The PDK used here is ASAP7 with modified .lib files: the timing, capacitance and power values were changed, while the .lef, .gds and wire RC files are unchanged. All results below are for the modified .lib, and differ from what the original PDK gives.

$ cat config.mk
export PLATFORM = asap7
export DESIGN_NAME = prop_monitor
export DESIGN_NICKNAME = d
export VERILOG_FILES = /design/src/rtl/prop_monitor.sv
export SDC_FILE = /design/constraint.sdc
export NUM_CORES = 1
export LEC_CHECK = 0
export ABC_AREA = 1
export BC_NLDM_LIB_FILES = /design/modified/asap7sc7p5t_AO_RVT_FF_nldm_211120.lib /design/modified/asap7sc7p5t_INVBUF_RVT_FF_nldm_220122.lib /design/modified/asap7sc7p5t_OA_RVT_FF_nldm_211120.lib /design/modified/asap7sc7p5t_SIMPLE_RVT_FF_nldm_211120.lib /design/modified/asap7sc7p5t_SEQ_RVT_FF_nldm_220123.lib
export BUFFER_PORTS_ARGS = -buffer_cell BUFx2_ASAP7_75t_R
export CORE_MARGIN = 2
export CORE_UTILIZATION = 53
export CORNER = BC
export DETAILED_ROUTE_END_ITERATION = 10
export GPL_ROUTABILITY_DRIVEN = 0
export PLACE_DENSITY = 0.81
export RECOVER_POWER = 25
export SLEW_MARGIN = 0
export SYNTH_ARGS = -nofsm -noshare
export SYNTH_HDL_FRONTEND = slang
export SYNTH_SLANG_ARGS = --single-unit
$ cat constraint.sdc
# times in ps, capacitances in fF
create_clock -name clk -period 413 [get_ports clk]
set_clock_uncertainty 10 [all_clocks]
set_input_delay 41.3 -clock clk [delete_from_list [all_inputs] [get_ports clk]]
set_output_delay 41.3 -clock clk [all_outputs]
set_load 1 [all_outputs]
$ cat src/rtl/prop_monitor.sv
// Protocol/property monitor: four concurrent checks (enable rule, delayed implication,
// data range, a-c-b-!d sequence) with strobes, sticky flags, saturating count and first-error capture.
module prop_monitor #(
    parameter int N_EN     = 2,
    parameter int EN_MODE  = 0,
    parameter int DELAY    = 2,
    parameter int DATA_W   = 8,
    parameter int DATA_MAX = 200,
    parameter int CNT_W    = 8
) (
    input  logic              clk,
    input  logic              reset_n,
    input  logic              disable_chk,
    input  logic              clear,
    input  logic [N_EN-1:0]   en,
    input  logic              a,
    input  logic              b,
    input  logic              c,
    input  logic              d,
    input  logic [DATA_W-1:0] data,
    output logic [3:0]        err_pulse,
    output logic [3:0]        err_flags,
    output logic [CNT_W-1:0]  err_cnt,
    output logic [1:0]        first_err,
    output logic              first_valid
);

    localparam logic [DATA_W-1:0] DMAX    = DATA_W'(DATA_MAX);
    localparam logic [CNT_W+2:0]  CNT_TOP = {3'b000, {CNT_W{1'b1}}};

    logic [DELAY-1:0] oblig;
    logic [DELAY-1:0] oblig_nxt;
    logic             seq_s1;
    logic             seq_s2;
    logic             seq_s3;
    logic [3:0]       viol;
    logic             en_bad;
    logic [2:0]       n_viol;
    logic [CNT_W+2:0] cnt_sum;
    logic [CNT_W-1:0] cnt_nxt;
    logic [1:0]       first_idx;

    always_comb begin
        if (EN_MODE == 0) en_bad = (en == '0);
        else              en_bad = ($countones(en) != 1);
    end

    always_comb begin
        viol    = 4'b0000;
        viol[0] = en_bad;
        viol[1] = oblig[DELAY-1] && !c;
        viol[2] = (data > DMAX);
        viol[3] = seq_s3 && !d;
        if (disable_chk) viol = 4'b0000;
    end

    // obligation pipeline: bit i holds an arming made i+1 edges ago
    always_comb begin
        oblig_nxt    = '0;
        oblig_nxt[0] = a && !b;
        for (int i = 1; i < DELAY; i++) oblig_nxt[i] = oblig[i-1];
        if (disable_chk) oblig_nxt = '0;
    end

    always_comb begin
        n_viol  = {2'b00, viol[0]} + {2'b00, viol[1]} + {2'b00, viol[2]} + {2'b00, viol[3]};
        cnt_sum = {3'b000, err_cnt} + {{CNT_W{1'b0}}, n_viol};
        cnt_nxt = (cnt_sum > CNT_TOP) ? {CNT_W{1'b1}} : cnt_sum[CNT_W-1:0];
    end

    always_comb begin
        if (viol[0])      first_idx = 2'd0;
        else if (viol[1]) first_idx = 2'd1;
        else if (viol[2]) first_idx = 2'd2;
        else              first_idx = 2'd3;
    end

    always_ff @(posedge clk or negedge reset_n) begin
        if (!reset_n) begin
            oblig  <= '0;
            seq_s1 <= 1'b0;
            seq_s2 <= 1'b0;
            seq_s3 <= 1'b0;
        end else begin
            oblig <= oblig_nxt;
            if (disable_chk) begin
                seq_s1 <= 1'b0;
                seq_s2 <= 1'b0;
                seq_s3 <= 1'b0;
            end else begin
                seq_s1 <= a;
                seq_s2 <= seq_s1 && c;
                seq_s3 <= seq_s2 && b;
            end
        end
    end

    // clear wins over this edge's violations for the sticky status, but not for the strobe
    always_ff @(posedge clk or negedge reset_n) begin
        if (!reset_n) begin
            err_pulse   <= 4'b0000;
            err_flags   <= 4'b0000;
            err_cnt     <= '0;
            first_err   <= 2'd0;
            first_valid <= 1'b0;
        end else begin
            err_pulse <= viol;
            if (clear) begin
                err_flags   <= 4'b0000;
                err_cnt     <= '0;
                first_err   <= 2'd0;
                first_valid <= 1'b0;
            end else begin
                err_flags <= err_flags | viol;
                err_cnt   <= cnt_nxt;
                if (!first_valid && (viol != 4'b0000)) begin
                    first_err   <= first_idx;
                    first_valid <= 1'b1;
                end
            end
        end
    end

endmodule

$ cat asap7_excerpts/config.mk
# Excerpt of asap7/config.mk
# A value set with ?= is a default, which the design's own settings replace.
export DONT_USE_CELLS          = *x1p*_ASAP7* *xp*_ASAP7*
export DONT_USE_CELLS          += SDF* ICG*
export IO_PLACER_H             ?= M4
export IO_PLACER_V             ?= M5
export MIN_ROUTING_LAYER       ?= M2
export MIN_CLK_ROUTING_LAYER   ?= M4
export MAX_ROUTING_LAYER       ?= M7
$ cat asap7_excerpts/tech.lef
# Excerpt of asap7/lef/asap7_tech_1x_201209.lef
LAYER M1
  TYPE ROUTING ;
  DIRECTION VERTICAL ;
  PITCH 0.036 ;
  WIDTH 0.018 ;
END M1
LAYER M2
  TYPE ROUTING ;
  DIRECTION HORIZONTAL ;
  WIDTH 0.018 ;
  PITCH 0.045 0.036 ;
END M2
LAYER M3
  TYPE ROUTING ;
  DIRECTION VERTICAL ;
  PITCH 0.036 ;
  WIDTH 0.018 ;
END M3
LAYER M4
  TYPE ROUTING ;
  DIRECTION HORIZONTAL ;
  PITCH 0.048 ;
  WIDTH 0.024 ;
END M4
LAYER M5
  TYPE ROUTING ;
  DIRECTION VERTICAL ;
  PITCH 0.048 ;
  WIDTH 0.024 ;
END M5
LAYER M6
  TYPE ROUTING ;
  DIRECTION HORIZONTAL ;
  PITCH 0.064 ;
  WIDTH 0.032 ;
END M6
LAYER M7
  TYPE ROUTING ;
  DIRECTION VERTICAL ;
  PITCH 0.064 ;
  WIDTH 0.032 ;
  TYPE ROUTING ;
  DIRECTION VERTICAL ;
END M7
# Excerpt of asap7/lef/asap7sc7p5t_28_R_1x_220121a.lef
SITE asap7sc7p5t
  CLASS CORE ;
  SIZE 0.054 BY 0.270 ;
END asap7sc7p5t
$ cat asap7_excerpts/setRC.tcl
# Excerpt of asap7/setRC.tcl
# Resistance in kohm and capacitance in fF, per um of wire. Final timing uses extracted values instead.
set_layer_rc -layer M2 -resistance 4.62311E-02 -capacitance 1.84542E-01
set_layer_rc -layer M3 -resistance 3.63251E-02 -capacitance 1.53955E-01
set_layer_rc -layer M4 -resistance 2.03083E-02 -capacitance 1.89434E-01
set_layer_rc -layer M5 -resistance 1.93005E-02 -capacitance 1.71593E-01
set_layer_rc -layer M6 -resistance 1.18619E-02 -capacitance 1.76146E-01
set_layer_rc -layer M7 -resistance 1.25311E-02 -capacitance 1.47030E-01
set_wire_rc -signal -resistance 3.23151E-02 -capacitance 1.73323E-01
set_wire_rc -clock -resistance 5.13971E-02 -capacitance 1.44549E-01
$ cat asap7_excerpts/modified/cells.lib
/* modified .lib (not the original values) */
/* An excerpt, not the whole library; the values are the modified ones that the flow read. It holds,
   for a selection of cell families, the type with the most instances after synthesis of run 1. It
   also covers part of the worst setup path after synthesis of run 1. Delay tables are given for
   some arcs of that path, cut to the rows and columns near its slews and loads. Of an arc's
   conditions, only those that set its delay on the path are kept. Further tables are examples, with
   their first few index points only. Units and nominal conditions, the same in each file, are given
   once. Everything else is left out. */
/* /design/modified/asap7sc7p5t_AO_RVT_FF_nldm_211120.lib (modified) */
library (asap7sc7p5t_AO_RVT_FF_nldm_211120) {
  delay_model : table_lookup;
  capacitive_load_unit (1,ff);
  leakage_power_unit : "1pW";
  time_unit : "1ps";
  voltage_unit : "1V";
  nom_voltage : 0.77;
  lu_table_template (delay_template_7x7_x1) {
    variable_1 : input_net_transition;
    variable_2 : total_output_net_capacitance;
  }
  power_lut_template (power_template_7x7_x1) {
    variable_1 : input_transition_time;
    variable_2 : total_output_net_capacitance;
  }
  cell (AOI21x1_ASAP7_75t_R) {
    area : 0.11664;
    leakage_power () {
      value : 88.0639;
    }
    pin (Y) {
      direction : output;
      function : "(!A1 * !B) + (!A2 * !B)";
      max_capacitance : 23.04;
      timing () {
        related_pin : "A2";
        timing_sense : negative_unate;
        timing_type : combinational;
        cell_rise (delay_template_7x7_x1) {
          index_1 ("10, 20, 40");
          index_2 ("0.36, 0.72");
          values ( \
            "6.52306, 7.37139", \
            "7.89174, 8.89098", \
            "9.87286, 11.077" \
          );
        }
      }
      internal_power () {
        related_pin : "B";
        when : "(!A1 * !A2)";
        rise_power (power_template_7x7_x1) {
          index_1 ("5, 10, 20");
          index_2 ("0.36, 0.72");
          values ( \
            "0.272832, 0.276849", \
            "0.268241, 0.270469", \
            "0.271806, 0.272604" \
          );
        }
      }
    }
    pin (A1) {
      direction : input;
      capacitance : 1.02903;
      rise_capacitance : 1.01532;
      fall_capacitance : 1.02903;
    }
    pin (A2) {
      direction : input;
      capacitance : 0.904509;
      rise_capacitance : 0.903737;
      fall_capacitance : 0.904509;
    }
    pin (B) {
      direction : input;
      capacitance : 1.03054;
      rise_capacitance : 1.03054;
      fall_capacitance : 1.02848;
    }
  }
}
/* /design/modified/asap7sc7p5t_INVBUF_RVT_FF_nldm_220122.lib (modified) */
library (asap7sc7p5t_INVBUF_RVT_FF_nldm_211120) {
  lu_table_template (delay_template_7x7_x1) {
    variable_1 : input_net_transition;
    variable_2 : total_output_net_capacitance;
  }
  power_lut_template (power_template_7x7_x1) {
    variable_1 : input_transition_time;
    variable_2 : total_output_net_capacitance;
  }
  cell (BUFx6f_ASAP7_75t_R) {
    area : 0.1458;
    leakage_power () {
      value : 438.362;
    }
    pin (Y) {
      direction : output;
      function : "A";
      max_capacitance : 184.32;
      timing () {
        related_pin : "A";
        timing_sense : positive_unate;
        timing_type : combinational;
        cell_rise (delay_template_7x7_x1) {
          index_1 ("5, 10");
          index_2 ("2.88, 5.76");
          values ( \
            "17.2166, 19.8326", \
            "19.643, 22.2458" \
          );
        }
      }
    }
    pin (A) {
      direction : input;
      capacitance : 1.42648;
      rise_capacitance : 1.42648;
      fall_capacitance : 1.42269;
    }
  }
  cell (INVx1_ASAP7_75t_R) {
    area : 0.04374;
    leakage_power () {
      value : 28.7023;
    }
    pin (Y) {
      direction : output;
      function : "!A";
      max_capacitance : 46.08;
      timing () {
        related_pin : "A";
        timing_sense : negative_unate;
        timing_type : combinational;
        cell_rise (delay_template_7x7_x1) {
          index_1 ("5, 10");
          index_2 ("1.44, 2.88");
          values ( \
            "10.303, 15.861", \
            "12.72, 18.2529" \
          );
        }
      }
      internal_power () {
        related_pin : "A";
        rise_power (power_template_7x7_x1) {
          index_1 ("5, 10");
          index_2 ("0.72, 1.44, 2.88");
          values ( \
            "0.0858627, 0.0884307, 0.0905377", \
            "0.0826711, 0.0842166, 0.0857808" \
          );
        }
      }
    }
    pin (A) {
      direction : input;
      capacitance : 0.670042;
      rise_capacitance : 0.670004;
      fall_capacitance : 0.670042;
    }
  }
}
/* /design/modified/asap7sc7p5t_OA_RVT_FF_nldm_211120.lib (modified) */
library (asap7sc7p5t_OA_RVT_FF_nldm_211120) {
  lu_table_template (delay_template_7x7_x1) {
    variable_1 : input_net_transition;
    variable_2 : total_output_net_capacitance;
  }
  cell (OA21x2_ASAP7_75t_R) {
    area : 0.10206;
    leakage_power () {
      value : 166.934;
    }
    pin (Y) {
      direction : output;
      function : "(A1 * B) + (A2 * B)";
      max_capacitance : 92.16;
      timing () {
        related_pin : "A1";
        timing_sense : positive_unate;
        timing_type : combinational;
        cell_rise (delay_template_7x7_x1) {
          index_1 ("5, 10");
          index_2 ("1.44, 2.88, 5.76");
          values ( \
            "16.0957, 18.7, 23.1608", \
            "17.5997, 20.2046, 24.662" \
          );
        }
      }
    }
    pin (A1) {
      direction : input;
      capacitance : 0.636908;
      rise_capacitance : 0.628424;
      fall_capacitance : 0.636908;
    }
    pin (A2) {
      direction : input;
      capacitance : 0.667945;
      rise_capacitance : 0.667945;
      fall_capacitance : 0.667874;
    }
    pin (B) {
      direction : input;
      capacitance : 0.655411;
      rise_capacitance : 0.655411;
      fall_capacitance : 0.64813;
    }
  }
}
/* /design/modified/asap7sc7p5t_SIMPLE_RVT_FF_nldm_211120.lib (modified) */
library (asap7sc7p5t_SIMPLE_RVT_FF_nldm_250407) {
  lu_table_template (delay_template_7x7) {
    variable_1 : input_net_transition;
    variable_2 : total_output_net_capacitance;
  }
  cell (AND2x2_ASAP7_75t_R) {
    area : 0.08748;
    cell_leakage_power : 160.846;
    leakage_power () {
      value : 160.846;
    }
    pin (Y) {
      direction : output;
      function : "(A * B)";
      max_capacitance : 92.16;
      timing () {
        related_pin : "A";
        timing_sense : positive_unate;
        timing_type : combinational;
        cell_rise (delay_template_7x7) {
          index_1 ("5, 10, 20");
          index_2 ("1.44, 2.88, 5.76");
          values ( \
            "19.6441, 23.0078, 28.8101", \
            "20.9553, 24.3158, 30.1105", \
            "23.2954, 26.6736, 32.4855" \
          );
        }
      }
    }
    pin (A) {
      direction : input;
      capacitance : 0.463732;
      rise_capacitance : 0.463732;
      fall_capacitance : 0.454474;
    }
    pin (B) {
      direction : input;
      capacitance : 0.473149;
      rise_capacitance : 0.472434;
      fall_capacitance : 0.473149;
    }
  }
  cell (FAx1_ASAP7_75t_R) {
    area : 0.20412;
    cell_leakage_power : 235.597;
    leakage_power () {
      value : 235.597;
    }
    pin (CON) {
      direction : output;
      function : "(!A * !B) + (!A * !CI) + (!B * !CI)";
      max_capacitance : 46.08;
      timing () {
        related_pin : "CI";
        timing_sense : negative_unate;
        timing_type : combinational;
        when : "(!A * B)";
        cell_rise (delay_template_7x7) {
          index_1 ("10, 20, 40, 80");
          index_2 ("0.72, 1.44, 2.88, 5.76");
          values ( \
            "15.7942, 19.936, 28.0191, 43.9009", \
            "19.0608, 23.184, 31.2755, 47.2153", \
            "24.4199, 29.4337, 38.0064, 53.9536", \
            "31.64, 38.2154, 49.3109, 67.6177" \
          );
        }
      }
    }
    pin (SN) {
      direction : output;
      function : "(A * B * !CI) + (A * !B * CI) + (!A * B * CI) + (!A * !B * !CI)";
      max_capacitance : 46.08;
    }
    pin (A) {
      direction : input;
      capacitance : 2.18631;
      rise_capacitance : 2.18631;
      fall_capacitance : 2.1843;
    }
    pin (B) {
      direction : input;
      capacitance : 2.39892;
      rise_capacitance : 2.39542;
      fall_capacitance : 2.39892;
    }
    pin (CI) {
      direction : input;
      capacitance : 1.76688;
      rise_capacitance : 1.76447;
      fall_capacitance : 1.76688;
    }
  }
  cell (NAND2x1_ASAP7_75t_R) {
    area : 0.08748;
    cell_leakage_power : 110.995;
    leakage_power () {
      value : 110.995;
    }
    pin (Y) {
      direction : output;
      function : "(!A) + (!B)";
      max_capacitance : 46.08;
    }
    pin (A) {
      direction : input;
      capacitance : 1.29478;
      rise_capacitance : 1.29478;
      fall_capacitance : 1.25437;
    }
    pin (B) {
      direction : input;
      capacitance : 1.29666;
      rise_capacitance : 1.29473;
      fall_capacitance : 1.29666;
    }
  }
  cell (NAND3x1_ASAP7_75t_R) {
    area : 0.16038;
    pin (Y) {
      direction : output;
      function : "(!A) + (!B) + (!C)";
      max_capacitance : 46.08;
      timing () {
        related_pin : "A";
        timing_sense : negative_unate;
        timing_type : combinational;
        cell_rise (delay_template_7x7) {
          index_1 ("20, 40");
          index_2 ("1.44, 2.88");
          values ( \
            "15.3923, 20.2123", \
            "20.2491, 26.5067" \
          );
        }
      }
    }
    pin (A) {
      direction : input;
      capacitance : 1.70482;
      rise_capacitance : 1.69952;
      fall_capacitance : 1.70482;
    }
    pin (B) {
      direction : input;
      capacitance : 1.65835;
      rise_capacitance : 1.65835;
      fall_capacitance : 1.6045;
    }
    pin (C) {
      direction : input;
      capacitance : 1.60009;
      rise_capacitance : 1.60009;
      fall_capacitance : 1.54045;
    }
  }
  cell (NOR2x1_ASAP7_75t_R) {
    area : 0.08748;
    cell_leakage_power : 61.9284;
    leakage_power () {
      value : 61.9284;
    }
    pin (Y) {
      direction : output;
      function : "(!A * !B)";
      max_capacitance : 46.08;
      timing () {
        related_pin : "A";
        timing_sense : negative_unate;
        timing_type : combinational;
        cell_rise (delay_template_7x7) {
          index_1 ("5, 10, 20");
          index_2 ("0.72, 1.44");
          values ( \
            "10.6399, 13.6022", \
            "12.551, 15.6079", \
            "15.0132, 18.6578" \
          );
        }
      }
    }
    pin (A) {
      direction : input;
      capacitance : 1.3618;
      rise_capacitance : 1.31594;
      fall_capacitance : 1.3618;
    }
    pin (B) {
      direction : input;
      capacitance : 1.38024;
      rise_capacitance : 1.38024;
      fall_capacitance : 1.37779;
    }
  }
  cell (OR2x2_ASAP7_75t_R) {
    area : 0.08748;
    cell_leakage_power : 174.082;
    leakage_power () {
      value : 174.082;
    }
    pin (Y) {
      direction : output;
      function : "(A) + (B)";
      max_capacitance : 92.16;
    }
    pin (A) {
      direction : input;
      capacitance : 0.665978;
      rise_capacitance : 0.651353;
      fall_capacitance : 0.665978;
    }
    pin (B) {
      direction : input;
      capacitance : 0.663569;
      rise_capacitance : 0.663569;
      fall_capacitance : 0.662906;
    }
  }
  cell (OR3x1_ASAP7_75t_R) {
    area : 0.08748;
    pin (Y) {
      direction : output;
      function : "(A) + (B) + (C)";
      max_capacitance : 46.08;
      timing () {
        related_pin : "A";
        timing_sense : positive_unate;
        timing_type : combinational;
        cell_fall (delay_template_7x7) {
          index_1 ("10, 20, 40");
          index_2 ("0.72, 1.44");
          values ( \
            "16.5383, 18.7354", \
            "18.9879, 21.1833", \
            "22.8186, 25.0883" \
          );
        }
      }
    }
    pin (A) {
      direction : input;
      capacitance : 0.758286;
      rise_capacitance : 0.758286;
      fall_capacitance : 0.756862;
    }
    pin (B) {
      direction : input;
      capacitance : 0.711297;
      rise_capacitance : 0.697694;
      fall_capacitance : 0.711297;
    }
    pin (C) {
      direction : input;
      capacitance : 0.749671;
      rise_capacitance : 0.734469;
      fall_capacitance : 0.749671;
    }
  }
  cell (TIEHIx1_ASAP7_75t_R) {
    area : 0.04374;
    cell_leakage_power : 1.44429;
    leakage_power () {
      value : 1.44429;
    }
    pin (H) {
      direction : output;
      function : "1";
    }
  }
  cell (XOR2x2_ASAP7_75t_R) {
    area : 0.16038;
    cell_leakage_power : 130.908;
    leakage_power () {
      value : 130.908;
    }
    pin (Y) {
      direction : output;
      function : "(A * !B) + (!A * B)";
      max_capacitance : 92.16;
      timing () {
        related_pin : "A";
        timing_sense : non_unate;
        timing_type : combinational;
        cell_rise (delay_template_7x7) {
          index_1 ("5, 10");
          index_2 ("1.44, 2.88");
          values ( \
            "27.461, 30.5343", \
            "29.2053, 32.2836" \
          );
        }
      }
    }
    pin (A) {
      direction : input;
      capacitance : 0.965951;
      rise_capacitance : 0.891157;
      fall_capacitance : 0.965951;
    }
    pin (B) {
      direction : input;
      capacitance : 1.04929;
      rise_capacitance : 1.04929;
      fall_capacitance : 1.04294;
    }
  }
}
/* /design/modified/asap7sc7p5t_SEQ_RVT_FF_nldm_220123.lib (modified) */
library (asap7sc7p5t_SEQ_RVT_FF_nldm_220123) {
  lu_table_template (delay_template_7x7) {
    variable_1 : input_net_transition;
    variable_2 : total_output_net_capacitance;
  }
  power_lut_template (passive_power_template_7x1) {
    variable_1 : input_transition_time;
  }
  cell (DFFASRHQNx1_ASAP7_75t_R) {
    area : 0.37908;
    leakage_power () {
      value : 183.044;
    }
    pin (QN) {
      direction : output;
      function : "IQN";
      max_capacitance : 46.08;
      timing () {
        related_pin : "CLK";
        timing_sense : non_unate;
        timing_type : rising_edge;
        cell_rise (delay_template_7x7) {
          index_1 ("5, 10");
          index_2 ("0.72, 1.44, 2.88");
          values ( \
            "31.4023, 34.4044, 39.3596", \
            "32.6902, 35.7008, 40.6584" \
          );
        }
      }
    }
    pin (CLK) {
      direction : input;
      capacitance : 0.523278;
      rise_capacitance : 0.523278;
      fall_capacitance : 0.523076;
      internal_power () {
        when : "(!D * !RESETN * !SETN * !QN)";
        rise_power (passive_power_template_7x1) {
          index_1 ("5, 10, 20");
          values ( \
            "0.2007, 0.197796, 0.194983" \
          );
        }
      }
    }
    pin (D) {
      direction : input;
      capacitance : 0.648366;
      rise_capacitance : 0.648366;
      fall_capacitance : 0.645331;
    }
    pin (RESETN) {
      direction : input;
      capacitance : 0.835025;
      rise_capacitance : 0.835025;
      fall_capacitance : 0.832315;
    }
    pin (SETN) {
      direction : input;
      capacitance : 1.21104;
      rise_capacitance : 1.20859;
      fall_capacitance : 1.21104;
    }
    ff (IQN,IQNN) {
      clear : "!SETN";
      clocked_on : "CLK";
      next_state : "!D";
      preset : "!RESETN";
    }
  }
}
The following results are with the modified .lib, not the original.
# After elaboration in Yosys (flattened, before gate mapping)
# Cells that the tools add are included.
word_totals:
  regBits: 24
  input_bits: 18
  output_inout_bits: 19
  wordCells: 44
op_classes:
  addsub: 4
  magnitude_cmp: 2
  muxes: 15
  n_bitwise: 1
  reduce_logical: 13
ops:
  columns: ["cell", "count"]
  rows:
  - ["$mux W8", 2]
  - ["$mux W2", 5]
  - ["$add A8 B3 Y9", 1]
  - ["$gt A9 B8 Y1 const B", 1]
  - ["$gt A8 B8 Y1 const B", 1]
  - ["$mux W4", 2]
  - ["$logic_and A1 B1 Y1", 6]
  - ["$mux W1", 6]
  - ["$logic_not A1 Y1", 4]
  - ["$or A4 B4 Y4", 1]
  - ["$reduce_bool A4 Y1", 1]
  - ["$add A2 B1 Y3", 1]
  - ["$add A3 B1 Y3", 1]
  - ["$add A1 B1 Y2", 1]
  - ["$logic_not A2 Y1", 1]
  - ["$reduce_bool A2 Y1", 1]

# Depth between registers and ports, before layout
# Gate-level depths: netlist of run 1.
logic_depth:
  depth_word: 10
  ltp_mapped: 13
  depth_no_buf: 12

# Worst setup path after synthesis of run 1
# No wires, ideal clock.
synth_timing:
  kind: "input to register"
  start: "input port disable_chk"
  end: "register err_cnt[0]"
  setup_ps: 12.8
  t_arrival_ps: 331.3
  t_required_ps: 390.2
  setup_slack_ps: 58.9
  cell_stages: 13
  path_buffers: 1
  path_cell_list: "BUFx6f -> INVx1 -> NAND3x1 -> AOI21x1 -> FAx1 -> FAx1 -> INVx1 -> FAx1 -> INVx1 -> OR3x1 -> INVx1 -> NAND2x1 -> AOI21x1"
synth_via:
  word_cells_on_any_way: 8
  classes_between: "4 x add/sub; 1 x order compare; 3 x mux"
synth_lines:
  columns: ["item", "line_no", "source"]
  rows:
  - ["start, declared", "13", "input logic disable_chk,"]
  - ["$mux W4 (*)", "54", "if (disable_chk) viol = 4'b0000;"]
  - ["net viol[2]", "36", "logic [3:0] viol;"]
  - ["$add A2 B1 Y3 (*)", "66", "n_viol = {2'b00, viol[0]} + {2'b00, viol[1]} + {2'b00, viol[2]} + {2'b00, viol[3]};"]
  - ["$add A3 B1 Y3 (*)", "66", null]
  - ["$add A8 B3 Y9 (*)", "67", "cnt_sum = {3'b000, err_cnt} + {{CNT_W{1'b0}}, n_viol};"]
  - ["$gt A9 B8 Y1", "68", "cnt_nxt = (cnt_sum > CNT_TOP) ? {CNT_W{1'b1}} : cnt_sum[CNT_W-1:0];"]
  - ["$mux W8 (*)", "68", null]
  - ["$mux W8 (*)", "108", "if (clear) begin"]
  - ["end signal, assigned", "115", "err_cnt <= cnt_nxt;"]
  - ["end, declared", "23", "output logic [CNT_W-1:0] err_cnt,"]
# Mark *: on every way through the listed nets, which the timed path passes. The rest lies on a longest branch.
# A chain may end at the register's enable or synchronous reset.

# Worst setup path in the final report of run 1
# Ends and elaborated chain as after synthesis.

# The excerpt's cells in the synthesized netlist of run 1
synth_cell_usage:
  columns: ["lib_cell", "count", "area_um2"]
  rows:
  - ["INVx1", 28, 1.225]
  - ["DFFASRHQNx1", 24, 9.098]
  - ["AOI21x1", 10, 1.166]
  - ["NAND2x1", 10, 0.875]
  - ["OA21x2", 6, 0.612]
  - ["NOR2x1", 4, 0.350]
  - ["FAx1", 3, 0.612]
  - ["OR2x2", 3, 0.262]
  - ["OR3x1", 3, 0.262]
  - ["XOR2x2", 2, 0.321]
  - ["BUFx6f", 2, 0.292]
  - ["AND2x2", 2, 0.175]
  - ["NAND3x1", 1, 0.160]
  - ["TIEHIx1", 1, 0.044]
  - ["other types (10)", 23, 2.216]
  - ["total", 122, 17.671]

# Cell delays on the worst setup path before layout of run 1
# No wires, ideal clock.
synth_launch:
  kind: "input to register"
  input_arrival_ps: 41.3
synth_path_arcs:
  columns: ["lib_cell", "arc", "edges", "input_transition_ps", "load_fF", "cell_delay_ps", "out_arrival_ps"]
  rows:
  - ["BUFx6f", "A->Y", "rise->rise", 0.0, 5.52, 17.2, 58.5]
  - ["INVx1", "A->Y", "rise->fall", 13.6, 2.70, 17.4, 75.9]
  - ["NAND3x1", "A->Y", "fall->rise", 23.2, 1.55, 16.6, 92.4]
  - ["AOI21x1", "B->Y", "rise->fall", 20.9, 3.95, 13.3, 105.8]
  - ["FAx1", "CI->CON", "fall->rise", 20.0, 3.82, 36.5, 142.2]
  - ["FAx1", "CON->SN", "rise->fall", 62.9, 1.77, 23.6, 165.8]
  - ["FAx1", "CI->CON", "fall->rise", 37.5, 1.34, 28.0, 193.8]
  - ["INVx1", "A->Y", "rise->fall", 39.2, 2.88, 26.8, 220.6]
  - ["FAx1", "CI->CON", "fall->rise", 33.2, 1.56, 28.0, 248.6]
  - ["INVx1", "A->Y", "rise->fall", 43.2, 1.41, 19.1, 267.7]
  - ["OR3x1", "A->Y", "fall->fall", 23.8, 0.67, 19.6, 287.3]
  - ["INVx1", "A->Y", "fall->rise", 7.3, 2.32, 14.8, 302.1]
  - ["NAND2x1", "A->Y", "rise->fall", 22.9, 4.77, 19.3, 321.4]
  - ["AOI21x1", "A2->Y", "fall->rise", 31.4, 0.65, 9.9, 331.3]
synth_capture:
  t_arrival_ps: 331.3
  t_required_ps: 390.2
  setup_slack_ps: 58.9

The following results are with the modified .lib, not the original.
==> flow_summary.json, run 1 <==
{
  "syn_area_per_cell_um2": 0.145,
  "cts_buffer_depth": 2,
  "critical_path_buf_inv_count": 6,
  "startpoint": "disable_chk",
  "dp.cells": 219,
  "finalCriticalPeriod_ps": 352,
  "worstSetupPathType": "primary input to flop",
  "nets": 212,
  "tns_ps": 0,
  "vias": 1254,
  "rsz0062_at_grt": "no",
  "final_area_um2": 23.1,
  "crit_path_max_fanout": 6,
  "ys_warn_count": 1,
  "synthesis.area_um2": 17.7,
  "fin_crit_sh_pct": 85.3,
  "cts.clk_slew.worst_paths_ps": 46,
  "wirelength_um": 349,
  "die-area_um2": 95.5,
  "drtPass1Iterations": 2,
  "cp_slowest_cell": "FAx1",
  "fin_ws_ps": 60.6,
  "dr_wl_m4_um": 48,
  "cp_top_family": "buffers and inverters",
  "layoutNonFillerInstCount": 230,
  "leakage_nw": 13.8,
  "globalRouteTotalUtil_pct": 4.28,
  "required_ps": 446,
  "die_w_um": 9.77,
  "min_path_type": "primary input to flop",
  "synth.ff_latch_count": 24,
  "whs_ps": 0.854,
  "m2Wirelength_um": 120,
  "cts.htree.levels": 1,
  "fmax_mhz": 2840,
  "drc": 0,
  "drt-vias-per-instance": 5.45,
  "antenna_left": 0,
  "cts-root-buf": "BUFx2",
  "numCtsBuffers": 3,
  "end_kind": "flop",
  "cts_tree": "built",
  "grt_pass1_wl_um": 535,
  "ir_drop_uv": 2790,
  "hold_viol_final": 0,
  "hpwl_um": 292,
  "power_density_nw_per_um2": 4240,
  "overflow": 0,
  "place_ws_ps": 24.0,
  "core_um2": 30.6,
  "initial_core_util_pct": 57.7,
  "start_kind": "primary input",
  "maxCapViolations": 0,
  "worst_pin_slew_ps": 117,
  "grt_pass1_vias": 1132,
  "r2r_start": "err_cnt[0]",
  "status": "completed",
  "wl_m3_um": 161,
  "nFillCells": 160,
  "slowest_delay_ps": 63,
  "placed_area_um2": 22.2,
  "cts_num_sinks": 24,
  "clock_latency_ps": 58,
  "synth_cells": 122,
  "crit_top_cell": "INVx1",
  "setup_viol": 0,
  "layout-drive-gt1-share_pct": 35.8,
  "worstPathCellList": "BUFx2 -> BUFx2 -> INVx1 -> NAND3x1 -> AOI21x1 -> FAx1 -> FAx1 -> INVx1 -> FAx1 -> INVx1 -> OR3x1 -> INVx1 -> NAND2x1 -> AOI21x1",
  "antenna_cells": 0,
  "min_from": "data[7]",
  "slew_violations": 0,
  "area_growth_pct": 30.6,
  "dieHeight_um": 9.77,
  "arrival_ps": 386,
  "grt_max_degree": 25,
  "seq_area_frac_synth_pct": 51.5,
  "cts_setup_buffers": 0,
  "numPortBuffers": 36,
  "maxSlewHeadroom_pct": 63.4,
  "rows": 20,
  "drtIter0Drc": 19,
  "ios": 37,
  "synth_cell_types": 24,
  "wl_per_cell_um": 1.52
}
[worst register-to-register path: cells and delay by family, from the launching register on]
kind	cells	stage delay [ps]
DFF	1	39
buffers and inverters	4	81
and+or+nand+nor	2	41
AOI/OAI and AO/OA	1	11
adders and majority gates	3	124
[registers in the layout, indices dropped and copies added (netlist names)]
signal       count
err_flags        4
err_cnt          8
err_pulse        4
oblig            2
seq_s2           1
first_valid      1
first_err        2
seq_s1           1
seq_s3           1
[through the flow]
step	power [mW]	util [%]
floorplan	0.0511	-
global placement	0.0585	72.4
detailed placement	0.0588	72.4
CTS	0.0987	75.1
global route	0.103	75.4
finish	0.0980	75.4
[cell families after synthesis]
logic type	Yosys count	share of synthesized area [%]
compound gates	27	17.2
xor+xnor	2	1.82
fa+ha+maj	3	3.47
buf+inv	37	11.2
flops	24	51.5
other cells	1	0.248
simple gates	28	14.6
[report_power, final]
part           internal [mW]  total (mW)  switching (mW)
logic                0.00705      0.0234          0.0163
clock network         0.0128      0.0391          0.0263
registers             0.0337      0.0354         0.00179
total                 0.0535      0.0980          0.0444
[cell type report]
| cell class | count | area (µm²) | area share (%) |
|---|---|---|---|
| timing repair buffer | 43 | 3.13 | 13.6 |
| clock buffer | 4 | 0.394 | 1.71 |
| tap | 40 | 1.17 | 5.05 |
| tie | 24 | 1.05 | 4.55 |
| sequential | 24 | 9.10 | 39.4 |
| inverter | 35 | 1.69 | 7.33 |
| multi-input combinational | 60 | 6.55 | 28.4 |
[path summary, 6_finish.rpt]
check,to,slack [ps],depth (start not counted)
max in group asynchronous,err_cnt[3],349,2
min in group asynchronous,err_flags[1],19,2
max,err_cnt[0],61,14
min reg2reg,oblig[1],25,1
min,err_pulse[2],0.9,3
max reg2reg,err_cnt[0],99,10
[cell usage in the layout, fill, tap and decap left out, types with 3 or more instances in the layout]
master        n
BUFx2        46
NOR2x1        4
AOI21x1      10
DFFASRHQNx1  24
OR2x2         3
INVx2         6
FAx1          3
OAI21x1       5
NAND2x1      10
OA21x2        6
INVx1        28
TIEHIx1      24
AO21x1        4
OR3x1         3
[cells in the mapped netlist]
cell         count  area share (%)
TIEHIx1          1            0.25
OR2x2            3             1.5
INVx1           28             6.9
FAx1             3             3.5
AOI21x1         10             6.6
OR5x1            1            0.66
DFFASRHQNx1     24              51
OAI21x1          5             3.3
AOI211x1         1            0.99
AND3x1           2            0.99
AND2x2           2            0.99
AOI22x1          1            0.83
AO21x1           4             2.0
AND4x1           1            0.58
NAND2x1         10             5.0
NOR2x1           4             2.0
INVx2            6             2.0
OA21x2           6             3.5
BUFx6f           2             1.7
INVx6            1            0.66
OR3x1            3             1.5
XOR2x2           2             1.8
NAND3x1          1            0.91
OR3x2            1            0.58
[layer usage]
metal	GRT usage [%]	part of all wire (%)	up-vias
M6	0	0	0
M2	8.55	34	673
M1	-	-	474
M5	1.97	5.4	0
M3	7.73	46	86
M4	2.94	14	21
M7	0	0	-
[what timing repair did]
| action | 4_1_cts | 5_1_grt |
|---|---|---|
| hold endpoints to repair | 11 | 1 |
| hold buffers | 6 | 1 |
| gates resized for setup | 0 | 0 |
(Power assumes the default switching activity.)
==> run 2, diff against run 1 <==
--- a/config.mk
+++ b/config.mk
@@ -8,12 +8,14 @@
 export ABC_AREA = 1
 export BC_NLDM_LIB_FILES = /design/modified/asap7sc7p5t_AO_RVT_FF_nldm_211120.lib /design/modified/asap7sc7p5t_INVBUF_RVT_FF_nldm_220122.lib /design/modified/asap7sc7p5t_OA_RVT_FF_nldm_211120.lib /design/modified/asap7sc7p5t_SIMPLE_RVT_FF_nldm_211120.lib /design/modified/asap7sc7p5t_SEQ_RVT_FF_nldm_220123.lib
 export BUFFER_PORTS_ARGS = -buffer_cell BUFx2_ASAP7_75t_R
+export CELL_PAD_IN_SITES_DETAIL_PLACEMENT = 0
+export CELL_PAD_IN_SITES_GLOBAL_PLACEMENT = 1
 export CORE_MARGIN = 2
-export CORE_UTILIZATION = 53
+export CORE_UTILIZATION = 41
 export CORNER = BC
 export DETAILED_ROUTE_END_ITERATION = 10
 export GPL_ROUTABILITY_DRIVEN = 0
-export PLACE_DENSITY = 0.81
+export PLACE_DENSITY_LB_ADDON = 0.1
 export RECOVER_POWER = 25
 export SLEW_MARGIN = 0
 export SYNTH_ARGS = -nofsm -noshare
The following results are with the modified .lib, not the original.
==> run 2 against run 1 <==
- die area rose by 17%
- sequential share of layout area rose by 0.25 points
- combinational power fell by 3%
- critical path depth fell by 1
- final area fell by 0.63%
- flip-flop and latch count did not move
- fmax rose by 4.9%
- via count fell by 6.6%
- clock-buffer cell count fell by 1
- clock power fell by 19%
- register-to-register slack barely moved
- utilization fell by 18 points
- critical endpoint is now err_cnt[1]
==> flow_summary.json, run 2 (synthesis gave the netlist of run 1 again) <==
{
  "status": "completed",
  "worst_pin_slew_ps": 120,
  "cts_buffer_depth": 2,
  "drc": 0,
  "globalRouteTotalUtil_pct": 3.84,
  "core_um2": 40.2,
  "area_growth_pct": 29.8,
  "crit_path_max_fanout": 6,
  "drtPass1Iterations": 2,
  "crit_top_cell": "INVx1",
  "clock_latency_ps": 58,
  "die-area_um2": 112,
  "critical_path_buf_inv_count": 5,
  "dieHeight_um": 10.6,
  "r2r_start": "err_cnt[0]",
  "r2r_end": "err_cnt[2]",
  "overflow": 0,
  "r2r_slack_ps": 98,
  "hold_viol_final": 0,
  "setup_viol": 0,
  "slew_violations": 0,
  "drtIter0Drc": 21,
  "cp_slowest_cell": "FAx1",
  "vias": 1171,
  "cts.clk_slew.worst_paths_ps": 45,
  "rsz0062_at_grt": "no",
  "rows": 23,
  "start_kind": "primary input",
  "cts.htree.levels": 1,
  "grt_max_degree": 25,
  "mostFrequentLayoutCells": "BUFx2, INVx1, DFFASRHQNx1, TIEHIx1",
  "ir_drop_uv": 1330,
  "ios": 37,
  "antenna_left": 0,
  "cp_top_family": "adder cells",
  "wl_per_cell_um": 1.42,
  "slowest_delay_ps": 62,
  "worstPathCellList": "BUFx2 -> INVx1 -> NAND3x1 -> AOI21x1 -> FAx1 -> FAx1 -> INVx1 -> FAx1 -> INVx1 -> OR3x1 -> INVx1 -> NAND2x1 -> AOI21x1",
  "antenna_cells": 0,
  "hpwl_um": 282,
  "wirelength_um": 330,
  "min_path_type": "primary input to asynchronous set/reset pin",
  "largest_reg_flops": 8,
  "grt_pass1_vias": 1135,
  "cts-root-buf": "BUFx2",
  "whs_ps": 0.557,
  "maxCapViolations": 0,
  "layout-drive-gt1-share_pct": 34.8,
  "cts.repair.resized": 0,
  "finalCriticalPeriod_ps": 336,
  "top_regs": "err_cnt x8, err_flags x4, err_pulse x4",
  "worstSetupPathType": "primary input to flop",
  "fmax_mhz": 2980,
  "numPortBuffers": 36,
  "cts_tree": "built",
  "fin_crit_sh_pct": 81.3,
  "required_ps": 446,
  "arrival_ps": 369,
  "die_w_um": 10.6,
  "initial_core_util_pct": 43.9,
  "cts_num_sinks": 24,
  "leakage_nw": 13.4,
  "numCtsBuffers": 3,
  "ff2ff_path_depth": 10,
  "maxSlewHeadroom_pct": 62.5,
  "drt-vias-per-instance": 5.03,
  "grt_pass1_wl_um": 547,
  "nets": 210,
  "regMostFlops": "err_cnt",
  "power_density_nw_per_um2": 3920,
  "tns_ps": 0,
  "end_kind": "flop",
  "final_common_cell": "BUFx2"
}
## run 2: cell types whose count changed in the layout (fill, tap and decap cells not counted), sizes merged
cell	previous run	this run
BUF	47	44
## run 2: timing repair
| action | 4_1_cts | 5_1_grt |
|---|---|---|
| hold buffers | 4 | 1 |
| hold endpoints to repair | 3 | 7 |
| setup buffers | 0 | 0 |
## run 2: cell type report
type / count / area (µm²)
Multi-Input combinational cell: 60 / 6.55
Inverter: 35 / 1.69
Tap cell: 46 / 1.34
Sequential cell: 24 / 9.10
Fill cell: 226 / 17.3
Clock buffer: 3 / 0.219
Timing Repair Buffer: 41 / 2.99
Tie cell: 24 / 1.05
## run 2: worst max path at each step
stage                            from  depth (start not counted)    endpoint  slack, ps
final                     disable_chk                         13  err_cnt[1]         77
after global routing      disable_chk                         13  err_cnt[0]         61
after CTS                 disable_chk                         13  err_cnt[0]         75
after detailed placement  disable_chk                         13  err_cnt[0]         19
after global placement    disable_chk                         13  err_cnt[0]         27
after floorplan           disable_chk                         13  err_cnt[0]         59
## run 2: metrics by stage
| stage | util [%] | setup slack, ps | instance area [µm²] | cells | power (mW) |
|---|---|---|---|---|---|
| 5_1_grt | 57.0 | 61.1 | 22.9 | 233 | 0.0955 |
| 3_3_place_gp | 55.5 | 27.1 | 22.4 | 225 | 0.0586 |
| 4_1_cts | 56.8 | 75.2 | 22.9 | 232 | 0.0913 |
| 6_report | 57.0 | 77.2 | 22.9 | 233 | 0.0899 |
| 3_5_place_dp | 55.5 | 18.5 | 22.4 | 225 | 0.0588 |
| 2_1_floorplan | - | 58.9 | 18.7 | 145 | 0.0511 |
## run 2: routing by layer
| metal | global-route usage [%] | vias up | wire length [µm] |
|---|---|---|---|
| M1 | - | 469 | - |
| M2 | 8.48 | 616 | 128 |
| M3 | 6.66 | 62 | 147 |
| M4 | 1.59 | 24 | 26 |
| M5 | 2.20 | 0 | 28 |
| M6 | 0 | 0 | 0 |
| M7 | 0 | - | 0 |
## run 2: power breakdown
part | total [mW] | switching (mW) | internal, mW
sequential | 0.0353 | 0.00167 | 0.0336
clock | 0.0318 | 0.0257 | 0.00604
combinational | 0.0228 | 0.0160 | 0.00686
==> run 3, diff against run 2 <==
--- a/config.mk
+++ b/config.mk
@@ -11,7 +11,7 @@
 export CELL_PAD_IN_SITES_DETAIL_PLACEMENT = 0
 export CELL_PAD_IN_SITES_GLOBAL_PLACEMENT = 1
 export CORE_MARGIN = 2
-export CORE_UTILIZATION = 41
+export CORE_UTILIZATION = 37
 export CORNER = BC
 export DETAILED_ROUTE_END_ITERATION = 10
 export GPL_ROUTABILITY_DRIVEN = 0
==> constraint.sdc (replaced) <==
# times in ps, capacitances in fF
create_clock -name clk -period 300 [get_ports clk]
set_clock_uncertainty 10 [all_clocks]
set_input_delay 30 -clock clk [delete_from_list [all_inputs] [get_ports clk]]
set_output_delay 30 -clock clk [all_outputs]
set_load 1 [all_outputs]
The following results are with the modified .lib, not the original.
==> run 3 against run 2 <==
- non-clock buffer count increased by 13
- critical path depth fell by 3
- utilization fell by 4.0 points
- sequential share of layout area is 2.5 points lower
- wire length up 7.6%
- global-route usage decreased by 0.082 points
- clock-buffer cell count rose by 1
- die area rose by 6.6%
- critical path type is now flop to flop
==> flow_summary.json, run 3 (synthesis gave the netlist of run 1 again) <==
{
  "status": "completed",
  "dp.cells": 239,
  "drt-vias-per-instance": 5.05,
  "numPortBuffers": 36,
  "m2Wirelength_um": 123,
  "drtPass1Iterations": 3,
  "fmax_mhz": 3490,
  "numCtsBuffers": 3,
  "ios": 37,
  "final_common_cell": "BUFx2",
  "layout-drive-gt1-share_pct": 41.8,
  "cts.htree.levels": 1,
  "worstSetupPathType": "flop to flop",
  "start_kind": "flop",
  "rows": 25,
  "critical_path_buf_inv_count": 4,
  "grt_max_degree": 25,
  "cp_slowest_cell": "FAx1",
  "tns_ps": 0,
  "mostFrequentLayoutCells": "BUFx2, INVx1, DFFASRHQNx1, TIEHIx1, BUFx3",
  "dr_wl_m4_um": 22,
  "cts.clk_slew.worst_paths_ps": 46,
  "maxCapViolations": 0,
  "top_regs": "err_cnt x8, err_flags x4, err_pulse x4",
  "layoutNonFillerInstCount": 251,
  "setup_viol": 0,
  "cts_tree": "built",
  "grt.m3_usage_pct": 7.18,
  "area_growth_pct": 38.7,
  "cp_top_family": "adder cells",
  "cts_num_sinks": 24,
  "end_kind": "flop",
  "regMostFlops": "err_cnt",
  "leakage_nw": 16.2,
  "grt_pass1_vias": 1267,
  "m4_usage_pct": 1.49,
  "ir_drop_uv": 1380,
  "grtUsagem2_pct": 7.10,
  "drc": 0,
  "die_w_um": 10.9,
  "power_density_nw_per_um2": 5600,
  "core_um2": 46.3,
  "min_path_type": "primary input to flop",
  "crit_path_max_fanout": 5,
  "wirelength_um": 355,
  "antenna_left": 0,
  "nets": 223,
  "hpwl_um": 299,
  "wl_m3_um": 174,
  "initial_core_util_pct": 38.2,
  "maxSlewHeadroom_pct": 62.5,
  "place_ws_ps": -42.6,
  "cts-root-buf": "BUFx2",
  "die-area_um2": 119,
  "fin_ws_ps": 13.7,
  "arrival_ps": 325,
  "largest_reg_flops": 8,
  "final_util_pct": 52.9,
  "antenna_cells": 0,
  "wl_per_cell_um": 1.41,
  "worstPathCellList": "INVx2 -> FAx1 -> FAx1 -> INVx2 -> FAx1 -> INVx1 -> OR3x1 -> INVx2 -> NAND2x2 -> AOI21x1",
  "globalRouteTotalUtil_pct": 3.75,
  "cts_buffer_depth": 2,
  "overflow": 0,
  "grt_pass1_wl_um": 588,
  "drtIter0Drc": 9,
  "worst_pin_slew_ps": 120,
  "clock_latency_ps": 57,
  "dieHeight_um": 10.9,
  "required_ps": 339,
  "finalCriticalPeriod_ps": 286,
  "vias": 1268,
  "hold_viol_final": 0,
  "slew_violations": 0,
  "busiest_layer": "M3",
  "fin_crit_sh_pct": 95.4,
  "slowest_delay_ps": 55
}
[run 3: cell types whose count changed in the layout (fill, tap and decap cells not counted), sizes merged]
cell,change
BUF,+14
[run 3: tightest hold or removal path, delay by kind of cell]
family                 cells  cell delay [ps]
AND/OR/NAND/NOR            1               18
buffers and inverters      2               38
[run 3: routing by layer]
metal | share of wire [%] | up-vias
M7 | 0 | -
M6 | 0 | 0
M5 | 9.9 | 0
M4 | 6.2 | 27
M3 | 49 | 49
M2 | 35 | 696
M1 | - | 496
[run 3: area by class of cell]
class                           count  area (µm²)
Clock buffer                        4       0.394
Multi-Input combinational cell     60        6.60
Fill cell                         262        21.8
Sequential cell                    24        9.10
Inverter                           35        1.79
Timing Repair Buffer               54        4.11
Tie cell                           24        1.05
Tap cell                           50        1.46
[run 3: path summary, 6_finish.rpt]
kind | to | depth (start not counted) | start | slack [ps]
setup / recovery | err_cnt[2] | 10 | err_cnt[0] | 14
hold / removal | seq_s2 | 3 | c | 4
setup reg to reg | err_cnt[2] | 10 | err_cnt[0] | 14
hold reg to reg | oblig[1] | 1 | oblig[0] | 24
max in group asynchronous | seq_s1 | 2 | reset_n | 246
min in group asynchronous | err_pulse[2] | 2 | reset_n | 6
[run 3: timing repair]
action	CTS	global route
hold buffers	5	1
pin swaps	1	3
setup endpoints to repair	5	7
gates resized for setup	0	1
gates cloned	0	0
endpoints found under the hold margin	35	1
setup buffers	1	1
[run 3: where the power goes]
part / switching, mW / total [mW] / internal, mW
Combinational: 0.0227 / 0.0335 / 0.0108
Sequential: 0.00250 / 0.0489 / 0.0463
Clock: 0.0372 / 0.0548 / 0.0176
[run 3: through the flow]
stage | power [mW] | hold slack [ps] | instance area (µm²)
6_report | 0.137 | 3.60 | 24.5
3_5_place_dp | 0.0828 | 23.6 | 23.5
4_1_cts | 0.140 | 0.486 | 24.3
3_3_place_gp | 0.0825 | 23.5 | 23.5
2_1_floorplan | 0.0710 | 5.63 | 18.9
5_1_grt | 0.145 | 0.877 | 24.5
